### src/rtl/regfile_mp.sv
// regfile_mp: parametrised multi-port integer register file for the execute stage.
// Storage has no reset; a hardware sequencer zeroes it after reset or on request.
//
// state   | meaning
// --------+-----------------------------------------------------------
// S_CLEAR | clr_idx walks the array writing zeros; ports are blocked
// S_RUN   | normal operation: writes commit, reads return data
module regfile_mp #(
  parameter int XLEN           = 32,
  parameter int NREGS          = 32,
  parameter int NUM_RD         = 2,
  parameter int NUM_WR         = 1,
  parameter int ZERO_REG       = 1,
  parameter int BYPASS         = 1,
  parameter int CLEAR_ON_RESET = 1,
  localparam int AW            = (NREGS <= 2) ? 1 : $clog2(NREGS)
) (
  input  logic                     i_clk,
  input  logic                     i_rst,
  input  logic [NUM_WR-1:0]        i_wr_en,
  input  logic [NUM_WR*AW-1:0]     i_wr_addr,
  input  logic [NUM_WR*XLEN-1:0]   i_wr_data,
  input  logic [NUM_RD*AW-1:0]     i_rd_addr,
  output logic [NUM_RD*XLEN-1:0]   o_rd_data,
  input  logic                     i_clear,
  output logic                     o_ready,
  output logic [NREGS*XLEN-1:0]    d_regs_out
);

  typedef enum logic {
    S_CLEAR = 1'b0,
    S_RUN   = 1'b1
  } state_t;

  // Register 0 is hardwired when ZERO_REG, so the sweep skips it.
  localparam logic [AW-1:0] START_IDX = AW'((ZERO_REG != 0) ? 1 : 0);
  localparam logic [AW-1:0] LAST_IDX  = AW'(NREGS - 1);
  localparam state_t        RST_STATE = (CLEAR_ON_RESET != 0) ? S_CLEAR : S_RUN;
  localparam logic          RST_READY = (CLEAR_ON_RESET != 0) ? 1'b0 : 1'b1;

  state_t          r_state;
  logic [AW-1:0]   r_clr_idx;
  logic            r_ready;
  logic [XLEN-1:0] r_mem [NREGS];

  // Out-of-range addresses (non power-of-two depth) and the hardwired zero are invalid.
  function automatic logic addr_valid(input logic [AW-1:0] a);
    addr_valid = (int'(a) < NREGS) && !((ZERO_REG != 0) && (a == '0));
  endfunction

  // Sequencer: clear sweep and run/clear handshake; o_ready is registered here.
  always_ff @(posedge i_clk or posedge i_rst) begin
    if (i_rst) begin
      r_state   <= RST_STATE;
      r_clr_idx <= START_IDX;
      r_ready   <= RST_READY;
    end else begin
      case (r_state)
        S_CLEAR: begin
          if (r_clr_idx == LAST_IDX) begin
            r_state   <= S_RUN;
            r_clr_idx <= START_IDX;
            r_ready   <= 1'b1;
          end else begin
            r_clr_idx <= r_clr_idx + 1'b1;
          end
        end
        S_RUN: begin
          if (i_clear) begin
            r_state <= S_CLEAR;
            r_ready <= 1'b0;
          end
        end
        default: begin
          r_state <= S_CLEAR;
          r_ready <= 1'b0;
        end
      endcase
    end
  end

  // Storage update: clear sweep has the array to itself; otherwise the
  // highest-numbered enabled port wins because its assignment lands last.
  always_ff @(posedge i_clk) begin
    if (r_state == S_CLEAR) begin
      r_mem[r_clr_idx] <= '0;
    end else begin
      for (int k = 0; k < NUM_WR; k++) begin
        if (i_wr_en[k] && addr_valid(i_wr_addr[k*AW +: AW])) begin
          r_mem[i_wr_addr[k*AW +: AW]] <= i_wr_data[k*XLEN +: XLEN];
        end
      end
    end
  end

  for (genvar j = 0; j < NUM_RD; j++) begin : g_rd
    logic [AW-1:0]   w_addr;
    logic [XLEN-1:0] w_val;

    assign w_addr = i_rd_addr[j*AW +: AW];

    // Read mux: masked while clearing or for invalid addresses, then
    // storage, then optional same-cycle bypass with write-port priority.
    always_comb begin
      w_val = '0;
      if ((r_state == S_RUN) && addr_valid(w_addr)) begin
        w_val = r_mem[w_addr];
        if (BYPASS != 0) begin
          for (int k = 0; k < NUM_WR; k++) begin
            if (i_wr_en[k] && (i_wr_addr[k*AW +: AW] == w_addr)) begin
              w_val = i_wr_data[k*XLEN +: XLEN];
            end
          end
        end
      end
    end

    assign o_rd_data[j*XLEN +: XLEN] = w_val;
  end

  for (genvar r = 0; r < NREGS; r++) begin : g_dbg
    if ((ZERO_REG != 0) && (r == 0)) begin : g_zero
      assign d_regs_out[r*XLEN +: XLEN] = '0;
    end else begin : g_store
      assign d_regs_out[r*XLEN +: XLEN] = r_mem[r];
    end
  end

  assign o_ready = r_ready;

endmodule

### config.mk
export PLATFORM = ihp-sg13g2
export DESIGN_NAME = regfile_mp
export DESIGN_NICKNAME = d
export VERILOG_FILES = /design/src/rtl/regfile_mp.sv
export SDC_FILE = /design/constraint.sdc
export NUM_CORES = 1
export LEC_CHECK = 0
export BUFFER_PORTS_ARGS = -buffer_cell sg13g2_buf_2
export CAP_MARGIN = 20
export CORE_UTILIZATION = 40
export DETAILED_ROUTE_END_ITERATION = 10
export GPL_ROUTABILITY_DRIVEN = 0
export PLACE_DENSITY = 0.72
export SETUP_SLACK_MARGIN = 0.3
export SLEW_MARGIN = 20
export SYNTH_ARGS = -nofsm -noshare
export SYNTH_HDL_FRONTEND = slang
export SYNTH_SLANG_ARGS = --single-unit
### constraint.sdc
create_clock -name i_clk -period 1.68 [get_ports i_clk]
set_clock_uncertainty 0.1 [all_clocks]
set_input_delay 0.084 -clock i_clk [delete_from_list [all_inputs] [get_ports i_clk]]
set_output_delay 0.084 -clock i_clk [all_outputs]
set_load 0.02 [all_outputs]
==> results of run 1 <==
stage by stage:
step | setup WS, ps | cell area [um^2] | hold slack [ps] | instances | utilization [%]
floorplan | 176 | 117000 | 57.8 | 5703 | -
global placement | -245 | 135000 | 135 | 7322 | 50.0
detailed placement | -402 | 135000 | 140 | 7327 | 50.0
CTS | -423 | 149000 | 11.1 | 7751 | 55.3
global route | -472 | 155000 | 21.7 | 7892 | 57.2
finish | -282 | 155000 | 103 | 7892 | 57.2
layout make-up:
type	instances	area, um^2
Sequential cell	1031	50900
Timing Repair Buffer	2615	38000
Tie cell	1056	7660
Inverter	14	90.7
Clock inverter	1	5.44
Multi-Input combinational cell	2996	49800
Clock buffer	179	8120
Fill cell	12900	116000
state kept, by name (all words and copies together), names as in the netlist:
register and flops:
r_mem 1024, r_clr_idx 5, o_ready 1, r_state 1
cell usage in the layout, fill, tap and decap left out, types with 6 or more instances in the layout:
cell           instances
mux2_1              1305
buf_2               1300
tiehi               1024
dfrbpq_1             825
buf_1                496
buf_8                468
buf_16               387
mux4_1               320
nand2_1              303
dfrbpq_2             206
nand4_1              178
nand2b_1             154
and2_1               121
nand3_1              112
buf_4                109
a221oi_1             101
a22oi_1               71
a21o_1                64
or2_1                 47
a21o_2                38
dlygate4sd3_1         34
tielo                 32
and4_1                25
and2_2                24
nor3_2                20
nor2b_1               19
nand2_2               14
nor2_1                14
inv_1                 13
a21oi_2                9
nor2_2                 9
o21ai_1                8
and3_1                 6
kinds of logic after synthesis:
kind of cell / share of synthesized area (%)
muxes: 33.0
buffers and inverters: 8.30
DFF: 46.3
other: 0.0133
AOI/OAI and AO/OA: 3.42
xor gates and xnor gates: 0.0798
and+or+nand+nor: 8.93
how the worst max path moves through the flow:
stage	startpoint	to	slack (ps)	cells after the start
after global placement	i_rd_addr[7]	o_rd_data[32]	-240	10
after global routing	r_mem[24][2]	o_rd_data[34]	-470	7
after detailed placement	i_rd_addr[8]	o_rd_data[38]	-400	10
final	r_mem[24][2]	o_rd_data[34]	-280	7
after floorplan	i_wr_addr[1]	r_mem[11][13]	180	11
after CTS	r_mem[11][15]	o_rd_data[47]	-420	6
per-layer routing:
metal	part of all wire (%)	GRT usage, %
Metal2	45	36.6
Metal3	45	27.1
Metal4	9.3	2.30
Metal5	0.85	0.380
what timing repair did:
action,CTS,global route
pin swaps,155,112
endpoints found under the setup margin,1061,1072
hold endpoints to repair,882,0
gates resized for setup,553,355
setup buffers,210,141
hold buffers,34,0
report_power, final:
part	total (uW)	switching [uW]	internal (uW)
logic	24000	11000	13000
registers	40400	2590	37800
clock network	23800	8250	15500
total	88200	21900	66300
tightest hold or removal path, stage by stage:
cell and delay [ps]:
dlygate4sd3_1 370, buf_2 90, o21ai_1 50
cells in the mapped netlist, types with 12 or more instances:
cell,count
mux2_1,1309
dfrbpq_1,1031
mux4_1,320
nand2_1,316
buf_2,258
nand4_1,178
nand2b_1,156
and2_1,145
buf_4,112
nand3_1,112
a21o_1,102
a221oi_1,101
buf_1,100
buf_8,87
a22oi_1,71
buf_16,49
or2_1,47
and4_1,27
nor2b_1,19
nor2_1,17
nor3_2,17
inv_1,12
==> qor.yml, run 1 <==
synth_top_cell_area_share_pct: 46.3
clock_latency_ps: 430
cts.sinks: 1031
yosysWarnings: 1
total_power_uw: 88200
worst-r2r-setup-slack_ps: -200
dr_wl_metal3_mm: 189
vias: 53700
max_stage_delay_ps: 280
status: "finished with violations"
leakage_uw: 8.87
cts_tree: "done"
timing.max_cap.violations: 0
track_usage_pct: 16.4
regToRegStartpoint: "r_state"
critPathMaxFanout: 2
crit_required_ps: 1500
clockRootBuffer: "buf_16"
grt_overflow: 0
peakVddDrop_v: 0.0191
worstHoldStart: "i_clear"
dp_hpwl_mm: 329
hp-class: "input pin to flop"
start_util_pct: 40.4
worstPathArrival_ps: 1780
htreeDepth: 5
end_kind: "output port"
netlist_instances: 4649
synthTopCellsByArea: "dfrbpq_1 (46%), mux2_1 (22%), mux4_1 (11%)"
wl_metal4_mm: 38.6
detail_route.iter0.violations: 5528
rows: 137
setup_slack_ps: -282
worst_r2r_path_depth: 15
routed_wl_mm: 417
hold_end: "r_state"
grt_pass1_vias: 51000
pin_count: 1140
rsz0062_at_grt: "yes"
worst-path-buf-inv: 2
ys_types: 42
setup_viol: 776
worst_pin_slew_ps: 399
failed_checks: "fanout limit, setup timing"
path_clk_slew_ps: 30
powerDensity_mw_per_mm2: 571
min_path_cells: 3
ctsLongestPathBuffers: 4
grt_max_degree: 17
maxSlewViolCount: 0
synth_flop_cell: "dfrbpq_1"
cp-start-kind: "flop"
first_pass_iters: 7
taps: 0
syn2layout_area_growth_pct: 41.7
yosysSeqAreaShare_pct: 46.3
dieWidth_um: 557
ys_ff_latch: 1031
cp_cell_sequence: "mux4_1 > or2_1 > nand4_1 > a221oi_1 > buf_2 > a21o_1 > buf_8"
slowest_stage: "a221oi_1"
post_drt_via_cell_ratio: 6.80
timing.slew.headroom_pct: 84.1
finalCritPeriodShare_pct: 117
core_mm2: 0.270
crit_type: "flop to output port"
die_y_um: 557
wl_per_cell_um: 52.8
hold_viol: 0
drive_above_1_share_pct: 33.0
numCtsBuffers: 178
postSynthAreaPerCell_um2: 23.5
io_buffers: 1107
antenna_left: 0
max_freq_mhz: 510
grt_first_pass_wirelength_mm: 541
tns_ps: -71540
antenna_found_initial: 0
fin_crit_ps: 1960
dieArea_mm2: 0.311
final_nets: 7943
n_antenna_cell: 0
route.detailed.drc: 0
syn_area_mm2: 0.109
yosysTopAreaCell: "dfrbpq_1"
wl_metal2_mm: 185
critical-path-top-delay-family: "compound AO/OA/AOI/OAI gates"
fanout_violations: 1
reg2reg_to: "r_mem[17][22]"
Power figures use the tool's default switching activity.
==> run 2, diff against run 1 <==
--- a/config.mk
+++ b/config.mk
@@ -9,6 +9,6 @@
 export CAP_MARGIN = 20
-export CORE_UTILIZATION = 40
+export CORE_UTILIZATION = 57
 export DETAILED_ROUTE_END_ITERATION = 10
 export GPL_ROUTABILITY_DRIVEN = 0
-export PLACE_DENSITY = 0.72
+export PLACE_DENSITY = 0.93
 export SETUP_SLACK_MARGIN = 0.3
--- a/constraint.sdc
+++ b/constraint.sdc
@@ -4,2 +4,2 @@
 set_output_delay 0.084 -clock i_clk [all_outputs]
-set_load 0.02 [all_outputs]
+set_load 0.1 [all_outputs]
==> qor.yml, run 2 (same netlist as run 1, synthesis figures left out) <==
status: "finished with violations"  # unchanged
failed_checks: "fanout limit, setup timing"  # unchanged
wl_per_cell_um: 72.4  # was 52.8 um
dr_wl_metal3_mm: 199  # was 189 mm
cp-start-kind: "input pin"  # was flop
largest_reg_flops: 1024  # unchanged
hp-class: "input pin to flop"  # unchanged
regToRegStartpoint: "r_state"  # unchanged
die_y_um: 472  # was 557 um
first_pass_iters: 10  # was 7
final_core_util_pct: 84.0  # was 57.2%
slowest_stage: "a221oi_1"  # unchanged
leakage_uw: 4.05  # was 8.87 uW
wl_metal4_mm: 149  # was 38.6 mm
dieArea_mm2: 0.223  # was 0.311 mm^2
route.detailed.drc: 0  # unchanged
hold_viol: 0  # unchanged
fanout_violations: 1  # unchanged
setup_slack_ps: -635  # was -282 ps
switching_power_uw: 35300  # was 21,900 uW
core_mm2: 0.190  # was 0.270 mm^2
worstPathArrival_ps: 2130  # was 1780 ps
max_freq_mhz: 432  # was 510 MHz
layout_commonest_cell: "mux2_1"  # unchanged
detail_route.iter0.violations: 13600  # was 5,528
worst_pin_slew_ps: 431  # was 399 ps
peakVddDrop_v: 0.0133  # was 0.0191 V
grt_overflow: 0  # unchanged
cp_cell_sequence: "buf_2 > buf_1 > buf_2 > buf_2 > buf_2 > nand4_1 > a221oi_1 > a21o_2 > buf_16"  # was mux4_1 > or2_1 > nand4_1 > a221oi_1 > buf_2 > a21o_1 > buf_8
timing.max_cap.violations: 0  # unchanged
rsz0062_at_grt: "yes"  # unchanged
setup_viol: 1056  # was 776
wl_metal2_mm: 205  # was 185 mm
max_stage_delay_ps: 360  # was 280 ps
power.share.sequential_pct: 40.4  # was 45.8%
worstHoldStart: "i_wr_data[1]"  # was i_clear
syn2layout_area_growth_pct: 46.1  # was 41.7%
powerDensity_mw_per_mm2: 646  # was 571 mW/mm^2
hold_end: "r_mem[30][1]"  # was r_state
antenna_left: 0  # unchanged
pin_count: 1140  # unchanged
critPathMaxFanout: 8  # was 2
crit_required_ps: 1500  # about the same
numCtsBuffers: 178  # unchanged
post_drt_via_cell_ratio: 9.05  # was 6.80
rows: 115  # was 137
htreeDepth: 5  # unchanged
worst_r2r_path_depth: 14  # was 15
routed_wl_mm: 571  # was 417 mm
track_usage_pct: 27.1  # was 16.4%
taps: 0  # unchanged
pwr-share-clk_pct: 24.4  # was 27.0%
cts_tree: "done"  # unchanged
finalCritPeriodShare_pct: 138  # was 117%
clockRootBuffer: "buf_16"  # unchanged
p_comb_share_pct: 35.2  # was 27.3%
drive_above_1_share_pct: 39.6  # was 33.0%
vias: 71400  # was 53,700
grt_pass1_vias: 59100  # was 51,000
registers.top_by_ff_count: "r_mem"  # unchanged
path_clk_slew_ps: 30  # about the same
reg.largest.list: "r_mem: 1024 flops, r_clr_idx: 5 flops"  # unchanged
crit_start: "i_rd_addr[8]"  # was r_mem[24][2]
start_util_pct: 57.5  # was 40.4%
crit_type: "input pin to output port"  # was flop to output port
internal_power_uw: 67700  # was 66,300 uW
reg2reg_to: "r_mem[17][28]"  # was r_mem[17][22]
final_cell_mix: "mux2_1 (1,295), buf_2 (1,257), tiehi (1,024)"  # was mux2_1 (1,305), buf_2 (1,300), tiehi (1,024)
antenna_found_initial: 2  # was 0
grt_first_pass_wirelength_mm: 647  # was 541 mm
final_nets: 7939  # was 7,943
ctsLongestPathBuffers: 4  # unchanged
maxSlewViolCount: 0  # unchanged
cpMostUsedCell: "buf_2"
min_path_cells: 4  # was 3
total_power_uw: 103000  # was 88,200 uW
cts.sinks: 1031  # unchanged
dieWidth_um: 472  # was 557 um
timing.slew.headroom_pct: 82.8  # was 84.1%
clock_latency_ps: 430  # about the same
worst-r2r-setup-slack_ps: -500  # was -200 ps
io_buffers: 1107  # unchanged
grt_max_degree: 17  # unchanged
dp_hpwl_mm: 320  # was 329 mm
end_kind: "output port"  # unchanged
fin_crit_ps: 2310  # was 1960 ps
sw_frac_of_total_pct: 34.3  # was 24.8%
-- run 2: power groups by stage --
stage	combinational (uW)	sequential, uW	clock, uW
CTS	30500	40700	23600
floorplan	11100	49700	0
global route	36100	41500	25300
detailed placement	28200	40800	0
global placement	27700	40500	0
finish	36200	41600	25100
-- run 2: how the worst max path moves through the flow --
stage	cells past startpoint	slack (ps)	to
after floorplan	11	170	r_mem[11][13]
after global placement	9	-190	o_rd_data[18]
after detailed placement	12	-510	o_rd_data[60]
after CTS	6	-400	o_rd_data[25]
after global routing	8	-680	o_rd_data[57]
final	9	-630	o_rd_data[55]
-- run 2: cell type report --
cell class / count / area (um^2)
sequential: 1031 / 51700
multi-input combinational: 2996 / 49900
timing repair buffer: 2611 / 41900
fill: 4578 / 30500
clock buffer: 179 / 8120
tie: 1056 / 7660
inverter: 14 / 94.3
clock inverter: 1 / 5.44
antenna: 1 / 5.44
-- run 2: critical path, delay by kind of cell --
family,cells,cell delay [ps]
AND/OR/NAND/NOR,1,300
buffers and inverters,6,1130
AO/OA/AOI/OAI,2,590
-- run 2: layer usage --
layer	part of all wire [%]	track usage [%]	up-vias
Metal1	-	-	23700
Metal2	36	59.9	33700
Metal3	35	36.4	11800
Metal4	26	14.6	2192
Metal5	3.2	0.872	-
-- run 2: timing repair --
item / in CTS / in global routing
setup endpoints to repair: 1081 / 1086
resized for setup: 348 / 592
endpoints found under the hold margin: 426 / 0
hold buffers: 33 / 0
setup buffers: 160 / 295
pin swaps: 104 / 131
cloned: 0 / 0
-- run 2: per-stage QoR --
step                      cell area, um^2  hold slack (ps)  TNS (ps)  cells  worst slack [ps]
after global placement             137000              134     -5140   7215              -195
after detailed placement           137000              161    -17710   7220              -510
final                              159000              127   -263120   7889              -635
after global routing               159000             11.3   -256760   7889              -682
after floorplan                    119000             57.8         0   5703               172
after CTS                          150000             46.9    -15940   7593              -402
